This run uses the IHP SG13G2 PDK with a modified .lib file. The gates' delay, capacitance and power values were changed, so the results differ from those of the original IHP SG13G2. The other PDK files (.lef, .gds, wire RC) are unchanged.

--- src/rtl/gouram_datatypes.sv ---
// rtl/gouram_datatypes.sv - shared Gouram trace types and arbiter constants
package gouram_datatypes;

  localparam int TDATA_WIDTH = 32;
  localparam int TRACE_BEATS = 4;

  typedef struct packed {
    logic [31:0] instruction;
    logic [31:0] mem_addr;
    logic [31:0] mem_trans_time_start;
    logic [31:0] mem_trans_time_end;
  } trace_format;

  typedef enum logic {ARB_IDLE, ARB_SEND} arb_state_t;

endpackage

--- src/rtl/gouram_rr_grant.sv ---
// rtl/gouram_rr_grant.sv - combinational two-way grant for the trace arbiter
// GOURAM_ARB_FIXED_PRIO_EN: port 0 always wins ties instead of round-robin.
module gouram_rr_grant (
  input  logic req0_i,
  input  logic req1_i,
  input  logic last_grant_i,
  output logic grant_o,
  output logic any_grant_o
);

`ifdef GOURAM_ARB_FIXED_PRIO_EN
  logic unused_last_grant;
  assign unused_last_grant = last_grant_i;
`endif

  always_comb begin
    any_grant_o = req0_i | req1_i;
    grant_o     = req1_i & ~req0_i;
    if (req0_i && req1_i) begin
`ifdef GOURAM_ARB_FIXED_PRIO_EN
      grant_o = 1'b0;
`else
      grant_o = ~last_grant_i;
`endif
    end
  end

endmodule

--- src/rtl/gouram_trace_arbiter.sv ---
// rtl/gouram_trace_arbiter.sv - two-port trace record arbiter and 4-beat serializer
// GOURAM_ARB_FIXED_PRIO_EN selects fixed port-0 priority in gouram_rr_grant.
module gouram_trace_arbiter
  import gouram_datatypes::*;
#(
  parameter int NUM_BEATS = $bits(trace_format) / TDATA_WIDTH
) (
  input  logic                   clk,
  input  logic                   rst_n,
  input  logic                   in0_valid,
  output logic                   in0_ready,
  input  trace_format            in0_rec,
  input  logic                   in1_valid,
  output logic                   in1_ready,
  input  trace_format            in1_rec,
  output logic                   tvalid,
  input  logic                   tready,
  output logic [TDATA_WIDTH-1:0] tdata,
  output logic                   tlast,
  output logic                   tsrc,
  output logic [31:0]            rec_count
);

  localparam int BEAT_W = $clog2(NUM_BEATS);
  localparam logic [BEAT_W-1:0] LAST_BEAT = BEAT_W'(NUM_BEATS - 1);

  arb_state_t        state_q, state_d;
  logic [BEAT_W-1:0] beat_q, beat_d;
  trace_format       buf_q, buf_d;
  logic              tsrc_q, tsrc_d;
  logic              last_grant_q, last_grant_d;
  logic [31:0]       rec_count_q, rec_count_d;

  logic grant, any_grant;
  logic beat_done, can_load, load;

  gouram_rr_grant u_grant (
    .req0_i       (in0_valid),
    .req1_i       (in1_valid),
    .last_grant_i (last_grant_q),
    .grant_o      (grant),
    .any_grant_o  (any_grant)
  );

  // Loading on the cycle the last beat is accepted keeps the stream fully busy.
  always_comb begin
    beat_done = (state_q == ARB_SEND) && tready && (beat_q == LAST_BEAT);
    can_load  = (state_q == ARB_IDLE) || beat_done;
    load      = rst_n && can_load && any_grant;
    in0_ready = load && !grant;
    in1_ready = load && grant;
  end

  always_comb begin
    state_d      = state_q;
    beat_d       = beat_q;
    buf_d        = buf_q;
    tsrc_d       = tsrc_q;
    last_grant_d = last_grant_q;
    rec_count_d  = rec_count_q;
    if (state_q == ARB_SEND && tready) begin
      beat_d = beat_q + 1'b1;
      if (beat_q == LAST_BEAT) begin
        rec_count_d = rec_count_q + 32'd1;
        state_d     = ARB_IDLE;
      end
    end
    if (load) begin
      buf_d        = grant ? in1_rec : in0_rec;
      tsrc_d       = grant;
      last_grant_d = grant;
      beat_d       = '0;
      state_d      = ARB_SEND;
    end
  end

  always_ff @(posedge clk or negedge rst_n) begin
    if (!rst_n) begin
      state_q      <= ARB_IDLE;
      beat_q       <= '0;
      buf_q        <= '0;
      tsrc_q       <= 1'b0;
      last_grant_q <= 1'b1;
      rec_count_q  <= '0;
    end else begin
      state_q      <= state_d;
      beat_q       <= beat_d;
      buf_q        <= buf_d;
      tsrc_q       <= tsrc_d;
      last_grant_q <= last_grant_d;
      rec_count_q  <= rec_count_d;
    end
  end

  always_comb begin
    case (beat_q)
      BEAT_W'(0): tdata = buf_q.instruction;
      BEAT_W'(1): tdata = buf_q.mem_addr;
      BEAT_W'(2): tdata = buf_q.mem_trans_time_start;
      default:    tdata = buf_q.mem_trans_time_end;
    endcase
    tvalid    = (state_q == ARB_SEND);
    tlast     = tvalid && (beat_q == LAST_BEAT);
    tsrc      = tsrc_q;
    rec_count = rec_count_q;
  end

endmodule

--- config.mk ---
export PLATFORM = ihp-sg13g2
export DESIGN_NAME = gouram_trace_arbiter
export DESIGN_NICKNAME = d
export VERILOG_FILES = /design/src/rtl/gouram_datatypes.sv /design/src/rtl/gouram_rr_grant.sv /design/src/rtl/gouram_trace_arbiter.sv
export SDC_FILE = /design/constraint.sdc
export NUM_CORES = 1
export LEC_CHECK = 0
export ABC_AREA = 1
export BUFFER_PORTS_ARGS = -buffer_cell sg13g2_buf_2
export CAP_MARGIN = 30
export CELL_PAD_IN_SITES_DETAIL_PLACEMENT = 0
export CELL_PAD_IN_SITES_GLOBAL_PLACEMENT = 1
export CORE_AREA = 30 30 229 232
export CTS_CLUSTER_DIAMETER = 80
export DETAILED_ROUTE_END_ITERATION = 8
export DIE_AREA = 0 0 259 262
export GPL_ROUTABILITY_DRIVEN = 0
export LIB_FILES = /design/modified/sg13g2_stdcell_typ_1p20V_25C.lib
export PLACE_DENSITY_LB_ADDON = 0.1
export SLEW_MARGIN = 15
export SYNTH_ARGS = -nofsm -noshare
export SYNTH_HDL_FRONTEND = slang
export SYNTH_SLANG_ARGS = --single-unit
--- constraint.sdc ---
create_clock -name clk -period 2.8 [get_ports clk]
set_input_delay 0.28 -clock clk [delete_from_list [all_inputs] [get_ports clk]]
set_output_delay 0.28 -clock clk [all_outputs]
set_load 0.02 [all_outputs]
--- ihp-sg13g2_excerpts/config.mk ---
# Excerpt of ihp-sg13g2/config.mk
# The design's config.mk overrides what is set with ?=.
export DONT_USE_CELLS += \
sg13g2_lgcp_1 \
sg13g2_sighold \
sg13g2_slgcp_1 \
sg13g2_dfrbp_2
export CORE_MARGIN ?= 17.5
export PLACE_DENSITY ?= 0.65
export MIN_ROUTING_LAYER    ?= Metal2
export MAX_ROUTING_LAYER    ?= Metal5
--- ihp-sg13g2_excerpts/tech.lef ---
# Excerpt of ihp-sg13g2/lef/sg13g2_tech.lef
LAYER Metal2
  TYPE ROUTING ;
  DIRECTION VERTICAL ;
  PITCH 0.48 ;
  WIDTH 0.20 ;
END Metal2
LAYER Metal3
  TYPE ROUTING ;
  DIRECTION HORIZONTAL ;
  PITCH 0.42 ;
  WIDTH 0.20 ;
END Metal3
LAYER Metal4
  TYPE ROUTING ;
  DIRECTION VERTICAL ;
  PITCH 0.48 ;
  WIDTH 0.20 ;
END Metal4
LAYER Metal5
  TYPE ROUTING ;
  DIRECTION HORIZONTAL ;
  PITCH 0.42 ;
  WIDTH 0.20 ;
END Metal5
# Excerpt of ihp-sg13g2/lef/sg13g2_stdcell.lef
SITE CoreSite
  CLASS CORE ;
  SIZE 0.48 BY 3.78 ;
END CoreSite
--- ihp-sg13g2_excerpts/setRC.tcl ---
# Excerpt of ihp-sg13g2/setRC.tcl
# kohm/um and pF/um, for estimates until the routed wires are extracted.
set_layer_rc -layer Metal2 -resistance 2.53519E-03 -capacitance 1.69121E-04
set_layer_rc -layer Metal3 -resistance 1.54329E-03 -capacitance 1.82832E-04
set_layer_rc -layer Metal4 -resistance 6.31424E-04 -capacitance 1.66454E-04
set_layer_rc -layer Metal5 -resistance 6.84051E-04 -capacitance 8.57431E-05
set_wire_rc -signal -resistance 2.07259E-03 -capacitance 1.73072E-04
set_wire_rc -clock -resistance 2.48603E-03 -capacitance 1.44812E-04
--- ihp-sg13g2_excerpts/modified/cells.lib ---
/* modified .lib (not the original values) */
/* An excerpt, not the whole library; the values are the modified ones that the flow read. It holds,
   for a selection of cell families, the type with the most instances after synthesis (run 1). Some
   cells of the worst setup path after synthesis (run 1) are included. Delay tables are given for
   some arcs of that path, cut to the rows and columns near its slews and loads. The other tables
   are samples, cut to their first index points. Other cells, attributes and tables are omitted. */
/* /design/modified/sg13g2_stdcell_typ_1p20V_25C.lib (modified) */
library (sg13g2_stdcell_typ_1p20V_25C) {
  delay_model : table_lookup;
  capacitive_load_unit (1,pf);
  leakage_power_unit : "1pW";
  time_unit : "1ns";
  voltage_unit : "1V";
  nom_voltage : 1.2;
  power_lut_template (POWER_7x7ds1) {
    variable_1 : input_transition_time;
    variable_2 : total_output_net_capacitance;
  }
  lu_table_template (TIMING_DELAY_7x7ds1) {
    variable_1 : input_net_transition;
    variable_2 : total_output_net_capacitance;
  }
  power_lut_template (passive_POWER_7x1ds1) {
    variable_1 : input_transition_time;
  }
  cell (sg13g2_a21o_1) {
    area : 12.7008;
    cell_leakage_power : 131.386;
    pin (X) {
      direction : "output";
      function : "((A1*A2)+B1)";
      max_capacitance : 0.3;
      timing () {
        related_pin : "A1";
        timing_sense : positive_unate;
        timing_type : combinational;
        cell_rise (TIMING_DELAY_7x7ds1) {
          index_1 ("0.0186, 0.0966");
          index_2 ("0.001, 0.0234, 0.039");
          values ( \
            "0.121153, 0.22719, 0.29321", \
            "0.174964, 0.281188, 0.347176" \
          );
        }
      }
    }
    pin (A1) {
      direction : "input";
      capacitance : 0.00342415;
    }
    pin (A2) {
      direction : "input";
      capacitance : 0.00353725;
    }
    pin (B1) {
      direction : "input";
      capacitance : 0.00331585;
    }
  }
  cell (sg13g2_and4_1) {
    area : 14.5152;
    cell_leakage_power : 110.894;
    pin (X) {
      direction : "output";
      function : "(A*B*C*D)";
      max_capacitance : 0.3;
      timing () {
        related_pin : "A";
        timing_sense : positive_unate;
        timing_type : combinational;
        cell_rise (TIMING_DELAY_7x7ds1) {
          index_1 ("0.0186, 0.0966");
          index_2 ("0.001, 0.0234");
          values ( \
            "0.147918, 0.255645", \
            "0.187018, 0.295637" \
          );
        }
      }
    }
    pin (A) {
      direction : "input";
      capacitance : 0.00234607;
    }
    pin (B) {
      direction : "input";
      capacitance : 0.00247083;
    }
    pin (C) {
      direction : "input";
      capacitance : 0.00246628;
    }
    pin (D) {
      direction : "input";
      capacitance : 0.00247416;
    }
  }
  cell (sg13g2_buf_1) {
    area : 7.2576;
    cell_leakage_power : 65.087;
    pin (X) {
      direction : "output";
      function : "A";
      max_capacitance : 0.3;
      internal_power () {
        related_pin : "A";
        rise_power (POWER_7x7ds1) {
          index_1 ("0.0186, 0.0966");
          index_2 ("0.001, 0.0234");
          values ( \
            "0.00754303, 0.00808423", \
            "0.00718483, 0.00762843" \
          );
        }
      }
    }
    pin (A) {
      direction : "input";
      capacitance : 0.00205968;
    }
  }
  cell (sg13g2_buf_4) {
    area : 14.5152;
    pin (X) {
      direction : "output";
      function : "A";
      max_capacitance : 1.2;
      timing () {
        related_pin : "A";
        timing_sense : positive_unate;
        timing_type : combinational;
        cell_fall (TIMING_DELAY_7x7ds1) {
          index_1 ("0.0966, 0.174");
          index_2 ("0.001, 0.0936");
          values ( \
            "0.108831, 0.17991", \
            "0.135732, 0.209085" \
          );
        }
      }
    }
    pin (A) {
      direction : "input";
      capacitance : 0.00336896;
    }
  }
  cell (sg13g2_dfrbpq_1) {
    area : 48.9888;
    cell_leakage_power : 454.359;
    pin (Q) {
      direction : "output";
      function : "IQ";
      max_capacitance : 0.3;
      timing () {
        related_pin : "CLK";
        timing_sense : non_unate;
        timing_type : rising_edge;
        cell_rise (TIMING_DELAY_7x7ds1) {
          index_1 ("0.0186, 0.0966");
          index_2 ("0.0234, 0.039, 0.0648");
          values ( \
            "0.39437, 0.471472, 0.599401", \
            "0.46227, 0.539579, 0.66687" \
          );
        }
      }
    }
    pin (CLK) {
      direction : "input";
      capacitance : 0.00276968;
      internal_power () {
        rise_power (passive_POWER_7x1ds1) {
          index_1 ("0.0186, 0.0966, 0.174");
          values ( \
            "0.00972118, 0.00938124, 0.00940447" \
          );
        }
      }
    }
    pin (D) {
      direction : "input";
      capacitance : 0.00141962;
    }
    pin (RESET_B) {
      direction : "input";
      capacitance : 0.00508666;
    }
    ff (IQ,IQN) {
      clear : "RESET_B'";
      clocked_on : "CLK";
      next_state : "D";
    }
  }
  cell (sg13g2_inv_1) {
    area : 5.4432;
    cell_leakage_power : 53.5527;
    pin (Y) {
      direction : "output";
      function : "!(A)";
      max_capacitance : 0.3;
    }
    pin (A) {
      direction : "input";
      capacitance : 0.00278143;
    }
  }
  cell (sg13g2_inv_4) {
    area : 10.8864;
    pin (Y) {
      direction : "output";
      function : "!(A)";
      max_capacitance : 1.2;
      timing () {
        related_pin : "A";
        timing_sense : negative_unate;
        timing_type : combinational;
        cell_rise (TIMING_DELAY_7x7ds1) {
          index_1 ("0.0186, 0.0966");
          index_2 ("0.001, 0.0936, 0.156");
          values ( \
            "0.020052, 0.101292, 0.153379", \
            "0.0372792, 0.152189, 0.206292" \
          );
        }
      }
    }
    pin (A) {
      direction : "input";
      capacitance : 0.0108845;
    }
  }
  cell (sg13g2_nand2_1) {
    area : 7.2576;
    cell_leakage_power : 70.6837;
    pin (Y) {
      direction : "output";
      function : "!(A*B)";
      max_capacitance : 0.3;
      timing () {
        related_pin : "A";
        timing_sense : negative_unate;
        timing_type : combinational;
        cell_fall (TIMING_DELAY_7x7ds1) {
          index_1 ("0.0186, 0.0966, 0.174, 0.3294");
          index_2 ("0.001, 0.0234");
          values ( \
            "0.0337672, 0.139039", \
            "0.0592829, 0.185471", \
            "0.0736654, 0.225342", \
            "0.0933341, 0.288014" \
          );
        }
      }
      internal_power () {
        related_pin : "B";
        rise_power (POWER_7x7ds1) {
          index_1 ("0.0186, 0.0966, 0.174");
          index_2 ("0.001, 0.0234");
          values ( \
            "0.00210997, 0.00226955", \
            "0.00194495, 0.00212231", \
            "0.00207079, 0.0020556" \
          );
        }
      }
    }
    pin (A) {
      direction : "input";
      capacitance : 0.00277049;
    }
    pin (B) {
      direction : "input";
      capacitance : 0.002859;
    }
  }
  cell (sg13g2_nor2_1) {
    area : 7.2576;
    cell_leakage_power : 79.6066;
    pin (Y) {
      direction : "output";
      function : "!(A+B)";
      max_capacitance : 0.3;
    }
    pin (A) {
      direction : "input";
      capacitance : 0.00352719;
    }
    pin (B) {
      direction : "input";
      capacitance : 0.00338611;
    }
  }
  cell (sg13g2_nor2_2) {
    area : 10.8864;
    pin (Y) {
      direction : "output";
      function : "!(A+B)";
      max_capacitance : 0.3;
      timing () {
        related_pin : "B";
        timing_sense : negative_unate;
        timing_type : combinational;
        cell_rise (TIMING_DELAY_7x7ds1) {
          index_1 ("0.0966, 0.174, 0.3294");
          index_2 ("0.001, 0.0234, 0.039");
          values ( \
            "0.0773774, 0.199863, 0.269888", \
            "0.093219, 0.24242, 0.318638", \
            "0.115189, 0.307496, 0.400031" \
          );
        }
      }
    }
    pin (A) {
      direction : "input";
      capacitance : 0.00673185;
    }
    pin (B) {
      direction : "input";
      capacitance : 0.00650101;
    }
  }
  cell (sg13g2_o21ai_1) {
    area : 9.072;
    cell_leakage_power : 77.2504;
    pin (Y) {
      direction : "output";
      function : "!((A1+A2)*B1)";
      max_capacitance : 0.3;
      timing () {
        related_pin : "A1";
        timing_sense : negative_unate;
        timing_type : combinational;
        cell_rise (TIMING_DELAY_7x7ds1) {
          index_1 ("0.0186, 0.0966");
          index_2 ("0.001, 0.0234");
          values ( \
            "0.120983, 0.404765", \
            "0.17258, 0.463418" \
          );
        }
      }
    }
    pin (A1) {
      direction : "input";
      capacitance : 0.00357384;
    }
    pin (A2) {
      direction : "input";
      capacitance : 0.00354104;
    }
    pin (B1) {
      direction : "input";
      capacitance : 0.00340221;
    }
  }
  cell (sg13g2_or2_1) {
    area : 9.072;
    cell_leakage_power : 93.0649;
    pin (X) {
      direction : "output";
      function : "(A+B)";
      max_capacitance : 0.3;
      timing () {
        related_pin : "B";
        timing_sense : positive_unate;
        timing_type : combinational;
        cell_rise (TIMING_DELAY_7x7ds1) {
          index_1 ("0.174, 0.3294");
          index_2 ("0.001, 0.0234, 0.039");
          values ( \
            "0.136897, 0.222197, 0.2772", \
            "0.174526, 0.264232, 0.318964" \
          );
        }
      }
    }
    pin (A) {
      direction : "input";
      capacitance : 0.00293781;
    }
    pin (B) {
      direction : "input";
      capacitance : 0.00273357;
    }
  }
  cell (sg13g2_xnor2_1) {
    area : 14.5152;
    cell_leakage_power : 208.401;
    pin (Y) {
      direction : "output";
      function : "!(A^B)";
      max_capacitance : 0.3;
      timing () {
        related_pin : "A";
        timing_sense : non_unate;
        timing_type : combinational;
        cell_rise (TIMING_DELAY_7x7ds1) {
          index_1 ("0.0186, 0.0966, 0.174");
          index_2 ("0.001, 0.0234");
          values ( \
            "0.10988, 0.376558", \
            "0.165514, 0.441538", \
            "0.200075, 0.497661" \
          );
        }
      }
    }
    pin (A) {
      direction : "input";
      capacitance : 0.0059591;
    }
    pin (B) {
      direction : "input";
      capacitance : 0.00539361;
    }
  }
}
The following results are with the modified .lib, not the original.
; Cells and area after synthesis (run 1), for the excerpt's cell types
[synth_cells_by_type]
columns = cell_type, count, total_area_um2
row1 = nand2_1, 501, 3636.1
row2 = dfrbpq_1, 165, 8083.2
row3 = buf_1, 59, 428.2
row4 = inv_1, 56, 304.8
row5 = o21ai_1, 46, 417.3
row6 = xnor2_1, 16, 232.2
row7 = nor2_1, 6, 43.5
row8 = a21o_1, 2, 25.4
row9 = nor2_2, 2, 21.8
row10 = and4_1, 1, 14.5
row11 = buf_4, 1, 14.5
row12 = inv_4, 1, 10.9
row13 = or2_1, 1, 9.1
row14 = other types (11), 204, 1994.0
row15 = all cells, 1061, 15235.5

; Worst setup path after synthesis (run 1), arc by arc
; No wires, ideal clock.
[synth_launch]
path_type = reg2reg
launch_clock_arrival_ns = 0.0000
[synth_arcs]
columns = cell_type, arc, edge_in_out, input_transition_ns, output_load_pF, arc_delay_ns
row1 = dfrbpq_1, CLK->Q, rise->rise, 0.0000, 0.0316, 0.4187
row2 = nand2_1, A->Y, rise->fall, 0.2420, 0.0091, 0.1436
row3 = nor2_2, B->Y, fall->rise, 0.1117, 0.0298, 0.2376
row4 = nand4_1, A->Y, rise->fall, 0.2214, 0.0108, 0.2262
row5 = inv_2, A->Y, fall->rise, 0.2000, 0.0118, 0.0871
row6 = nand4_1, A->Y, rise->fall, 0.0727, 0.0088, 0.1558
row7 = inv_1, A->Y, fall->rise, 0.1752, 0.0028, 0.0702
row8 = nand4_1, A->Y, rise->fall, 0.0571, 0.0032, 0.0988
row9 = buf_4, A->X, fall->fall, 0.1104, 0.0227, 0.1303
row10 = inv_4, A->Y, fall->rise, 0.0383, 0.0056, 0.0288
row11 = nand4_1, A->Y, rise->fall, 0.0206, 0.0108, 0.1523
row12 = inv_2, A->Y, fall->rise, 0.1967, 0.0084, 0.0754
row13 = nand4_1, A->Y, rise->fall, 0.0636, 0.0144, 0.2039
row14 = nor2_2, B->Y, fall->rise, 0.2305, 0.0165, 0.2153
row15 = or2_1, B->X, rise->rise, 0.1811, 0.0028, 0.1455
row16 = nand2_1, A->Y, rise->fall, 0.0388, 0.0027, 0.0489
row17 = inv_1, A->Y, fall->rise, 0.0373, 0.0014, 0.0318
[synth_path_end]
t_arrival_ns = 2.4703
required_ns = 2.5931
setup_slack_ns = 0.1228

The following results are with the modified .lib, not the original.
==> summary.md, run 1 <==
| Metric | Value |
|---|---|
| Status | `finished, violations left` |
| Violated checks | `max-fanout violations` |
| Final instance area | `0.0203 mm²` |
| Largest net degree at the start of global routing | `17` |
| Tap cells | `0` |
| Setup tns final | `0 ns` |
| Mean area per synthesized cell | `14.4 µm²` |
| Final setup vio count | `0` |
| Max-fanout violation count | `1` |
| Max Buffers Root-to-Sink | `3` |
| Synth area leader | `dfrbpq_1` |
| DRT Pass-1 Iters | `4` |
| Metal2 WL | `23700 µm` |
| Tmin final | `2.55 ns` |
| Num CTS Buffers | `49` |
| Iteration-0 DRC Markers | `332` |
| Slew HR | `82.8%` |
| Port bufs | `329` |
| Hold buffers post-CTS | `0` |
| Pwr dens | `484 mW/mm²` |
| Total congestion overflow | `0` |
| # clock sinks | `165` |
| Final hold viol count | `0` |
| Synth Instances | `1061` |
| Count of cell types in the netlist | `24` |
| Root buf cell | `buf_8` |
| Critical Path AT | `2.74 ns` |
| Critical Path RT | `3.00 ns` |
| Worst-margin pin slew | `0.430 ns` |
| Worst setup path category | `flop to flop` |
| Worst ir drop on vdd | `21.3 mV` |
| Share of cells above drive strength 1 | `26.8%` |
| HPWL after DPL | `38300 µm` |
| Clock latency on the worst-skew pair | `0.39 ns` |
| Final Power | `9.83 mW` |
| CP Max Fanout | `5` |
| Clk_skew | `0.00518 ns` |
| Die Y | `262 µm` |
| Synthesized cell area | `0.0152 mm²` |
| CTS tree | `done` |
| Net count, final | `1772` |
| Fillers | `2448` |
| Via density | `5.34` |
| # IOs | `330` |
| Place WS | `0.0471 ns` |
| GRT Overall Usage | `8.63%` |
| Row Count | `53` |
| Post-synth net total | `1322` |
| Vias | `8091` |
| Antenna-violating nets left | `0` |
| Final Util | `51.0%` |
| First-pass GRT wire length | `64700 µm` |
| Slew Limit Fails | `0` |
| Placeable core area | `0.0398 mm²` |
| Metal3 wire len | `20700 µm` |
| Starting density of the core | `38.3%` |
| Synth top area share | `53.1%` |
| Critical path capture point type | `flop` |
| Max-cap violation count | `0` |
| Number of synthesized register bits | `165` |
| FMAX | `392 MHz` |
| Number of H-tree levels | `5` |
| Worst setup SP type | `flop` |
| # DRC | `0` |
| Area contributors post-synth | `dfrbpq_1 53%, nand2_1 24%, nand3_1 7.1%, nand4_1 3.1%, buf_1 2.8%` |
| Area of the multi-input gates | `0.00635 mm²` |
| Worst-path clk slew | `0.03 ns` |
| Min setup slack post-route | `0.252 ns` |
| Placed standard-cell area | `0.0187 mm²` |
| Area taken by flip-flops and latches | `0.00808 mm²` |
| Synth warnings | `1` |
| Register area share after synthesis | `53.1%` |
| Metal4 wire length | `872 µm` |
| Initial antenna violation count | `0` |
| Number of global-route vias before repair | `8789` |
| Fin crit share | `91.0%` |
| Final WL | `45300 µm` |
| Tightest Hold Check Type | `input port to flop` |
| Die Width | `259 µm` |
| Inserted Diodes | `0` |
| Syn-to-layout area delta | `33.3%` |
| Total die area | `0.0679 mm²` |
| Drt wl/cell | `29.9 µm` |
| Leak | `1070 nW` |
## registers in the layout (all words and copies together), names as in the netlist
register and count:
tsrc 1, buf_q 128, tvalid 1, rec_count 32, beat_q 2, last_grant_q 1
## layout make-up
cell class,instances,area share [%]
Clock buffer,49,7.41
Multi-Input combinational cell,775,31.3
Sequential cell,165,39.8
Inverter,60,1.68
Timing Repair Buffer,460,19.7
Clock inverter,5,0.134
## worst max-delay path, stage by stage, from the launching register on
cell and delay (ns):
dfrbpq_1 0.40, nand2_2 0.10, nor2_2 0.13, nand4_1 0.14, buf_2 0.13, inv_2 0.06, nand4_1 0.10, buf_2 0.13
inv_1 0.04, nand4_1 0.20, inv_4 0.06, nand4_1 0.16, inv_2 0.08, nand4_1 0.11, buf_4 0.13, nor2_2 0.07
buf_2 0.12, nand2_2 0.08, nand2b_2 0.04, nand2_2 0.05, inv_2 0.03
## per-stage QoR
stage / hold WS [ns] / instances
2_1_floorplan: 0.443 / 1061
3_3_place_gp: 0.498 / 1451
3_5_place_dp: 0.504 / 1451
4_1_cts: 0.0787 / 1505
5_1_grt: 0.0840 / 1514
6_report: 0.116 / 1514
## cell usage after synthesis, drive strengths merged
cell type and instances:
o21ai 46, a21o 2, buf 61, xor2 6, nor4 2, nand4 43
nor2 8, xnor2 16, nand2 506, nand3 119, dfrbpq 165, and4 1
nand2b 23, and2 1, nor2b 1, inv 60, or2 1
## path summary, 6_finish.rpt
kind | start | end | slack (ns) | cells after the start
worst max-delay path | beat_q[0] | rec_count[28] | 0.25 | 20
min in group asynchronous | rst_n | rec_count[16] | 0.26 | 1
max in group asynchronous | rst_n | buf_q[34] | 1.16 | 6
worst min-delay path | in0_rec[12] | buf_q[12] | 0.12 | 3
worst max register to register | beat_q[0] | rec_count[28] | 0.25 | 20
worst min register to register | buf_q[99] | buf_q[99] | 0.51 | 2
## power by group
| group | internal [mW] | switching [mW] |
|---|---|---|
| Clock | 2.24 | 0.748 |
| Sequential | 3.91 | 0.306 |
| Combinational | 1.16 | 1.47 |
## cells by family after synthesis
| kind of cell | share of synthesized area [%] |
|---|---|
| XOR/XNOR | 2.10 |
| flip-flops | 53.1 |
| AO/OA/AOI/OAI | 2.91 |
| buffers and inverters | 5.28 |
| AND/OR/NAND/NOR | 36.7 |
## cell usage in the layout (no fill, tap or decap), types with 2 or more instances in the layout
cell type,synthesis,layout
buf_1,59,118
nand2b_1,21,21
xor2_1,6,6
xnor2_1,16,16
nor4_1,2,2
nor2_1,6,6
buf_2,0,338
inv_2,3,5
nand2_2,5,5
inv_1,56,59
nand3_1,119,119
nand2b_2,2,2
buf_8,1,36
nand2_1,501,501
buf_16,0,16
nor2_2,2,2
nand4_1,43,43
dfrbpq_1,165,165
a21o_1,2,2
o21ai_1,46,46
## what timing repair did
action	CTS	global route
setup buffers	0	9
endpoints found under the setup margin	0	65
resized for setup	0	3
## layer usage
layer | vias to the layer above | share of wire [%] | track usage, %
Metal3 | 66 | 46 | 14.3
Metal4 | 0 | 1.9 | 0
Metal5 | - | 0 | 0
Metal1 | 4424 | - | -
Metal2 | 3601 | 52 | 20.9
No activity file was read; power rests on OpenSTA's default activity.
==> inputs of run 2 (changes only) <==
--- a/config.mk
+++ b/config.mk
@@ -10,10 +10,10 @@
 export CAP_MARGIN = 30
 export CELL_PAD_IN_SITES_DETAIL_PLACEMENT = 0
 export CELL_PAD_IN_SITES_GLOBAL_PLACEMENT = 1
-export CORE_AREA = 30 30 229 232
+export CORE_AREA = 30 30 232 215
 export CTS_CLUSTER_DIAMETER = 80
 export DETAILED_ROUTE_END_ITERATION = 8
-export DIE_AREA = 0 0 259 262
+export DIE_AREA = 0 0 262 245
 export GPL_ROUTABILITY_DRIVEN = 0
 export LIB_FILES = /design/modified/sg13g2_stdcell_typ_1p20V_25C.lib
 export PLACE_DENSITY_LB_ADDON = 0.1
==> constraint.sdc (replaced) <==
create_clock -name clk -period 3 [get_ports clk]
set_input_delay 0.3 -clock clk [delete_from_list [all_inputs] [get_ports clk]]
set_output_delay 0.3 -clock clk [all_outputs]
set_load 0.02 [all_outputs]
The following results are with the modified .lib, not the original.
==> run 2 against run 1 <==
The run still ends with max-fanout violations unresolved. Sequential power decreased by 6.6%. Clock power fell by 6%. Critical path depth is 9 lower. Sequential share of layout area increased by 0.24 points. Design area decreased by 0.61%. Worst hold slack better by 0.0097 ns. Via count grew 1.1%. Clock-buffer cell count stayed put. Worst setup slack better by 0.076 ns. Routed wire length fell by 0.19%. Critical endpoint is now in0_ready.
==> summary.md, run 2 (synthesized netlist as in run 1, its figures left out) <==
| Metric | Value |
|---|---|
| Via density | `5.44 (was 5.34)` |
| Flop pwr share | `42.7% (was 42.9%)` |
| Min setup slack post-route | `0.328 ns (was 0.252 ns)` |
| Final Non-Filler Cells | `1504 (was 1514)` |
| Setup tns final | `0 ns (unchanged)` |
| Final instance area | `0.0202 mm² (was 0.0203 mm²)` |
| Internal power | `6.82 mW (was 7.31 mW)` |
| Largest net degree at the start of global routing | `17 (unchanged)` |
| Leak | `908 nW (was 1070 nW)` |
| Max-fanout violation count | `1 (unchanged)` |
| Clock latency on the worst-skew pair | `0.40 ns (was 0.39 ns)` |
| Psw | `2.39 mW (was 2.52 mW)` |
| Tightest Hold Check Type | `input port to flop (unchanged)` |
| Number of H-tree levels | `5 (unchanged)` |
| FMAX | `374 MHz` |
| GRT Overall Usage | `9.12% (was 8.63%)` |
| Crit path max-delay family | `buffers and inverters (was simple AND/OR/NAND/NOR gates)` |
| Most common cell after layout, fill and taps aside | `nand2_1 (unchanged)` |
| DRT Pass-1 Iters | `4 (unchanged)` |
| Final hold viol count | `0 (unchanged)` |
| Pwr dens | `456 mW/mm² (was 484 mW/mm²)` |
| Critical Path AT | `2.37 ns (was 2.74 ns)` |
| Number of global-route vias before repair | `8953 (was 8789)` |
| Largest reg by FF count | `buf_q (unchanged)` |
| Slew HR | `74.9% (was 82.8%)` |
| CTS tree | `done (unchanged)` |
| Final WL | `45200 µm (was 45300 µm)` |
| # clock sinks | `165 (unchanged)` |
| Status | `finished, violations left (unchanged)` |
| Die Width | `262 µm (was 259 µm)` |
| Sw Ratio | `26.0% (was 25.6%)` |
| Critical path capture point type | `output port (was flop)` |
| Worst ir drop on vdd | `15.7 mV (was 21.3 mV)` |
| Gate power share | `26.8% (was 26.7%)` |
| Iteration-0 DRC Markers | `383 (was 332)` |
| Row Count | `48 (was 53)` |
| Tmin final | `2.67 ns` |
| CP Max Fanout | `8 (was 5)` |
| Syn-to-layout area delta | `32.5% (was 33.3%)` |
| Slew Limit Fails | `0 (unchanged)` |
| Max Buffers Root-to-Sink | `3 (unchanged)` |
| # IOs | `330 (unchanged)` |
| Worst-margin pin slew | `0.628 ns (was 0.430 ns)` |
| Antenna-violating nets left | `0 (unchanged)` |
| Fillers | `2171 (was 2448)` |
| # DRC | `0 (unchanged)` |
| Num CTS Buffers | `49 (unchanged)` |
| Root buf cell | `buf_8 (unchanged)` |
| Placeable core area | `0.0366 mm² (was 0.0398 mm²)` |
| Violated checks | `max-fanout violations (unchanged)` |
| Worst setup path category | `flop to output port (was flop to flop)` |
| CP Cell Sequence | `nand2_1 > nor2_2 > buf_1 > o21ai_1 > inv_1 > o21ai_1 > inv_1 > nand2_1 > inv_4 > buf_1 > buf_2 (was nand2_2 > nor2_2 > nand4_1 > buf_2 > inv_2 > nand4_1 > buf_2 > inv_1 > nand4_1 > inv_4 > nand4_1 > inv_2 > nand4_1 > buf_4 > nor2_2 > buf_2 > nand2_2 > nand2b_2 > nand2_2 > inv_2)` |
| Clock power share | `30.5% (was 30.4%)` |
| RSZ-0062 raised after global routing | `false` |
| Share of cells above drive strength 1 | `26.6% (was 26.8%)` |
| Clk_skew | `0.00762 ns (was 0.00518 ns)` |
| Worst path bufs/invs | `6 (was 9)` |
| Critical Path RT | `2.70 ns (was 3.00 ns)` |
| Max-cap violation count | `0 (unchanged)` |
| CP peak stage delay | `0.39 ns (was 0.40 ns)` |
| Die Y | `245 µm (was 262 µm)` |
| Tap cells | `0 (unchanged)` |
| Worst-path clk slew | `0.03 ns (about the same)` |
| Initial antenna violation count | `0 (unchanged)` |
| Net count, final | `1762 (was 1772)` |
| Final setup vio count | `0 (unchanged)` |
| Worst setup SP type | `flop (unchanged)` |
| Vias | `8181 (was 8091)` |
| Inst Count DP | `1448 (was 1451)` |
| Inserted Diodes | `0 (unchanged)` |
| Total congestion overflow | `0 (unchanged)` |
| Drt wl/cell | `30.0 µm (was 29.9 µm)` |
| Final hold slack | `0.126 ns (was 0.116 ns)` |
| HPWL after DPL | `37900 µm (was 38300 µm)` |
| Max FFs per register | `128 (unchanged)` |
| Most frequent cells in the layout | `501 x nand2_1, 336 x buf_2, 165 x dfrbpq_1, 119 x nand3_1, 113 x buf_1 (was 501 x nand2_1, 338 x buf_2, 165 x dfrbpq_1, 119 x nand3_1, 118 x buf_1)` |
| Total die area | `0.0642 mm² (was 0.0679 mm²)` |
| Place WS | `0.271 ns (was 0.0471 ns)` |
| First-pass GRT wire length | `65800 µm (was 64700 µm)` |
| Placed standard-cell area | `0.0186 mm² (was 0.0187 mm²)` |
| Starting density of the core | `41.7% (was 38.3%)` |
| Fin crit share | `89.1%` |
| Port bufs | `329 (unchanged)` |
| Slowest cell on crit path | `dfrbpq_1 (unchanged)` |
==> run 2: cell types whose count changed in the layout (fill, tap and decap cells not counted) <==
cell,change
buf_1,-5
buf_8,-3
buf_2,-2
inv_2,-2
inv_1,+1
inv_4,+1
==> run 2: final cells by class <==
type | instances | area, µm² | share of cell area [%]
Inverter | 60 | 343 | 1.70
Clock buffer | 49 | 1500 | 7.45
Timing Repair Buffer | 450 | 3880 | 19.2
Multi-Input combinational cell | 775 | 6350 | 31.4
Sequential cell | 165 | 8080 | 40.0
Clock inverter | 5 | 27.2 | 0.135
==> run 2: final timing paths <==
check	startpoint	endpoint	slack [ns]	cells after the start
max in group asynchronous	rst_n	buf_q[49]	1.39	6
max	tvalid	in0_ready	0.33	11
min	in0_rec[71]	buf_q[71]	0.13	3
max reg2reg	tvalid	rec_count[24]	0.36	14
min reg2reg	buf_q[7]	buf_q[7]	0.51	2
min in group asynchronous	rst_n	rec_count[15]	0.47	2
==> run 2: timing repair <==
item | in CTS | in global routing
setup buffers | 0 | 2
hold buffers | 0 | 0
gates resized for setup | 0 | 2
setup endpoints to repair | 0 | 5
==> run 2: worst register-to-register path, stage delays in order (launching register included) <==
cell	delay, ns
dfrbpq_1	0.39
nand2_1	0.14
nor2_2	0.14
nand4_1	0.22
inv_2	0.10
nand4_1	0.20
inv_1	0.08
nand4_1	0.20
inv_4	0.06
nand4_1	0.18
inv_2	0.09
nand2_1	0.10
nor2_1	0.20
xnor2_1	0.28
inv_1	0.07
==> run 2: stage by stage <==
| step | util [%] | power, mW |
|---|---|---|
| 2_1_floorplan | - | 5.27 |
| 3_3_place_gp | 50.9 | 6.44 |
| 3_5_place_dp | 50.9 | 6.46 |
| 4_1_cts | 55.1 | 9.28 |
| 5_1_grt | 55.2 | 9.69 |
| 6_report | 55.2 | 9.21 |
==> run 2: per-layer routing <==
metal,routed length (µm),track usage [%],part of all wire (%)
Metal2,23300,21.2,52
Metal4,369,0.0594,0.82
Metal5,0,0,0
Metal3,21500,15.8,48
==> run 2: power groups by stage <==
stage,logic (mW),registers (mW),clock network [mW]
after floorplan,1.37,3.89,0
after global placement,2.48,3.96,0
after detailed placement,2.49,3.97,0
after CTS,2.52,3.94,2.82
after global routing,2.76,4.00,2.93
final,2.47,3.94,2.81
==> inputs of run 3 (changes only) <==
--- a/config.mk
+++ b/config.mk
@@ -8,14 +8,15 @@
 export ABC_AREA = 1
 export BUFFER_PORTS_ARGS = -buffer_cell sg13g2_buf_2
 export CAP_MARGIN = 30
-export CELL_PAD_IN_SITES_DETAIL_PLACEMENT = 0
-export CELL_PAD_IN_SITES_GLOBAL_PLACEMENT = 1
-export CORE_AREA = 30 30 232 215
+export CELL_PAD_IN_SITES_DETAIL_PLACEMENT = 2
+export CELL_PAD_IN_SITES_GLOBAL_PLACEMENT = 2
+export CORE_AREA = 30 30 258 238
 export CTS_CLUSTER_DIAMETER = 80
 export DETAILED_ROUTE_END_ITERATION = 8
-export DIE_AREA = 0 0 262 245
+export DIE_AREA = 0 0 288 268
 export GPL_ROUTABILITY_DRIVEN = 0
 export LIB_FILES = /design/modified/sg13g2_stdcell_typ_1p20V_25C.lib
+export MAX_ROUTING_LAYER = Metal4
 export PLACE_DENSITY_LB_ADDON = 0.1
 export SLEW_MARGIN = 15
 export SYNTH_ARGS = -nofsm -noshare
The following results are with the modified .lib, not the original.
==> run 3 against run 2 <==
The flow still finishes with violations (max-fanout violations). Combinational power is 3% higher. Non-clock buffer count up 5. Fmax shrank 3.6%. First-iteration DRC count is 18% lower. Largest power group unchanged. Highest routed layer unchanged.
==> summary.md, run 3 (synthesized netlist as in run 1, its figures left out) <==
| Metric | Value |
|---|---|
| Worst setup path category | `flop to flop (was flop to output port)` |
| Total congestion overflow | `0 (unchanged)` |
| GRT Overall Usage | `12.0% (was 9.12%)` |
| Status | `finished, violations left (unchanged)` |
| HPWL after DPL | `43200 µm (was 37900 µm)` |
| CP Cell Sequence | `nand2_1 > nor2_2 > nand4_1 > inv_2 > nand4_1 > inv_1 > nand4_1 > inv_4 > nand4_1 > inv_2 > nand4_1 > buf_4 > nor2_2 > buf_2 > nand2_2 > nand2b_2 > nand2_2 > inv_1 (was nand2_1 > nor2_2 > buf_1 > o21ai_1 > inv_1 > o21ai_1 > inv_1 > nand2_1 > inv_4 > buf_1 > buf_2)` |
| Root buf cell | `buf_8 (unchanged)` |
| DRT Pass-1 Iters | `6 (was 4)` |
| Fin crit share | `92.4% (was 89.1%)` |
| Final WL | `52000 µm (was 45200 µm)` |
| Placeable core area | `0.0464 mm² (was 0.0366 mm²)` |
| Tap cells | `0 (unchanged)` |
| First-pass GRT wire length | `75800 µm (was 65800 µm)` |
| Tightest Hold Check Type | `input port to flop (unchanged)` |
| Net count, final | `1767 (was 1762)` |
| CTS tree | `done (unchanged)` |
| Initial antenna violation count | `0 (unchanged)` |
| Antenna-violating nets left | `0 (unchanged)` |
| Num CTS Buffers | `49 (unchanged)` |
| Hold wc startpoint | `in0_rec[7] (was in0_rec[71])` |
| # IOs | `330 (unchanged)` |
| Worst hold path depth | `3 (unchanged)` |
| Final setup vio count | `0 (unchanged)` |
| Largest reg by FF count | `buf_q (unchanged)` |
| # clock sinks | `165 (unchanged)` |
| Critical Path AT | `2.96 ns (was 2.37 ns)` |
| Vias | `8419 (was 8181)` |
| Worst r2r src | `tvalid (unchanged)` |
| # DRC | `0 (unchanged)` |
| Place WS | `0.135 ns (was 0.271 ns)` |
| FMAX | `361 MHz (was 374 MHz)` |
| Via density | `5.58 (was 5.44)` |
| Number of global-route vias before repair | `9808 (was 8953)` |
| Worst ir drop on vdd | `21.8 mV (was 15.7 mV)` |
| Leak | `1380 nW (was 908 nW)` |
| Port bufs | `329 (unchanged)` |
| Fillers | `3189 (was 2171)` |
| Reg2reg path depth | `18 (was 14)` |
| Critical Path RT | `3.19 ns (was 2.70 ns)` |
| CP Max Fanout | `5 (was 8)` |
| Clock latency on the worst-skew pair | `0.40 ns (about the same)` |
| Critical path capture point type | `flop (was output port)` |
| Slew HR | `73.5% (was 74.9%)` |
| Most frequent cells in the layout | `501 x nand2_1, 341 x buf_2, 163 x dfrbpq_1, 119 x nand3_1, 105 x buf_1 (was 501 x nand2_1, 336 x buf_2, 165 x dfrbpq_1, 119 x nand3_1, 113 x buf_1)` |
| Inserted Diodes | `0 (unchanged)` |
| Worst flop-to-flop path endpoint | `rec_count[27] (was rec_count[24])` |
| Share of cells above drive strength 1 | `27.5% (was 26.6%)` |
| Max-fanout violation count | `1 (unchanged)` |
| Die Width | `288 µm (was 262 µm)` |
| Final Util | `43.8% (was 55.2%)` |
| Worst-path clk slew | `0.03 ns (about the same)` |
| Number of H-tree levels | `5 (unchanged)` |
| Row Count | `54 (was 48)` |
| Min setup slack post-route | `0.227 ns (was 0.328 ns)` |
| Clk_skew | `0.0131 ns (was 0.00762 ns)` |
| Worst-margin pin slew | `0.665 ns (was 0.628 ns)` |
| Die Y | `268 µm (was 245 µm)` |
| Cell mode on critical path | `nand4_1` |
| Slowest cell on crit path | `dfrbpq_2 (was dfrbpq_1)` |
| Hold buffers post-CTS | `0 (unchanged)` |
| Max FFs per register | `128 (unchanged)` |
| Hold Crit Endpoint | `buf_q[7] (was buf_q[71])` |
| Largest net degree at the start of global routing | `17 (unchanged)` |
| Total die area | `0.0772 mm² (was 0.0642 mm²)` |
| Syn-to-layout area delta | `33.6% (was 32.5%)` |
| Area of the multi-input gates | `0.00635 mm² (unchanged)` |
| Starting density of the core | `32.8% (was 41.7%)` |
| Slew Limit Fails | `0 (unchanged)` |
| Max Buffers Root-to-Sink | `3 (unchanged)` |
| Worst setup SP type | `flop (unchanged)` |
| Reg-to-reg slack, setup | `0.23 ns (was 0.36 ns)` |
| Iteration-0 DRC Markers | `313 (was 383)` |
| Pwr dens | `459 mW/mm² (was 456 mW/mm²)` |
| Final hold viol count | `0 (unchanged)` |
| Final hold slack | `0.134 ns (was 0.126 ns)` |
| Max-cap violation count | `0 (unchanged)` |
| Most common cell after layout, fill and taps aside | `nand2_1 (unchanged)` |
| Drt wl/cell | `34.5 µm (was 30.0 µm)` |
| CP peak stage delay | `0.36 ns (was 0.39 ns)` |
| Tmin final | `2.77 ns (was 2.67 ns)` |
| Area taken by flip-flops and latches | `0.00809 mm² (was 0.00808 mm²)` |
| Violated checks | `max-fanout violations (unchanged)` |
==> run 3: cell count changes in the layout (fill, tap and decap cells not counted) <==
| cell | previous run | this run |
|---|---|---|
| buf_4 | 1 | 3 |
| dfrbpq_1 | 165 | 163 |
| buf_2 | 336 | 341 |
| buf_8 | 33 | 39 |
| dfrbpq_2 | 0 | 2 |
| buf_1 | 113 | 105 |
==> run 3: area by class of cell <==
class | instances | share of cell area (%)
sequential | 165 | 39.7
multi-input combinational | 775 | 31.2
timing repair buffer | 455 | 19.9
clock buffer | 49 | 7.39
inverter | 60 | 1.69
clock inverter | 5 | 0.134
==> run 3: metrics by stage <==
stage | power (mW) | area [µm²] | std cells | TNS [ns]
finish | 9.35 | 20400 | 1509 | 0
global route | 9.84 | 20400 | 1509 | -0.172
CTS | 9.44 | 20300 | 1504 | 0
global placement | 6.51 | 18800 | 1450 | 0
floorplan | 5.27 | 15200 | 1061 | 0
detailed placement | 6.57 | 18800 | 1450 | 0
==> run 3: metal layers <==
metal,global-route usage [%],up-vias,wire length [µm]
Metal2,20.9,3970,27600
Metal3,14.4,30,24100
Metal4,0,0,341
Metal1,-,4419,-
Metal5,-,-,0
==> run 3: worst max-delay path by stage <==
stage / from / depth (start not counted) / end / slack, ns
floorplan: tvalid / 16 / rec_count[26] / 0.32
global placement: beat_q[0] / 15 / rec_count[26] / 0.38
detailed placement: tvalid / 16 / rec_count[27] / 0.13
CTS: tvalid / 16 / rec_count[27] / 0.03
global route: rec_count[1] / 18 / rec_count[27] / -0.05
finish: tvalid / 18 / rec_count[27] / 0.23
==> run 3: where the power goes <==
part | switching (mW) | internal, mW
Combinational | 1.45 | 1.10
Sequential | 0.305 | 3.65
Clock | 0.744 | 2.09
==> run 3: critical path, delay by kind of cell, from the launching register on <==
family	cells	cell delay [ns]
buf+inv	7	0.64
simple gates	11	1.56
flops	1	0.36
==> run 3: what timing repair did <==
| action | CTS | global route |
|---|---|---|
| setup endpoints to repair | 1 | 9 |
| pin swaps | 0 | 1 |
| resized for setup | 1 | 5 |
| setup buffers | 0 | 5 |
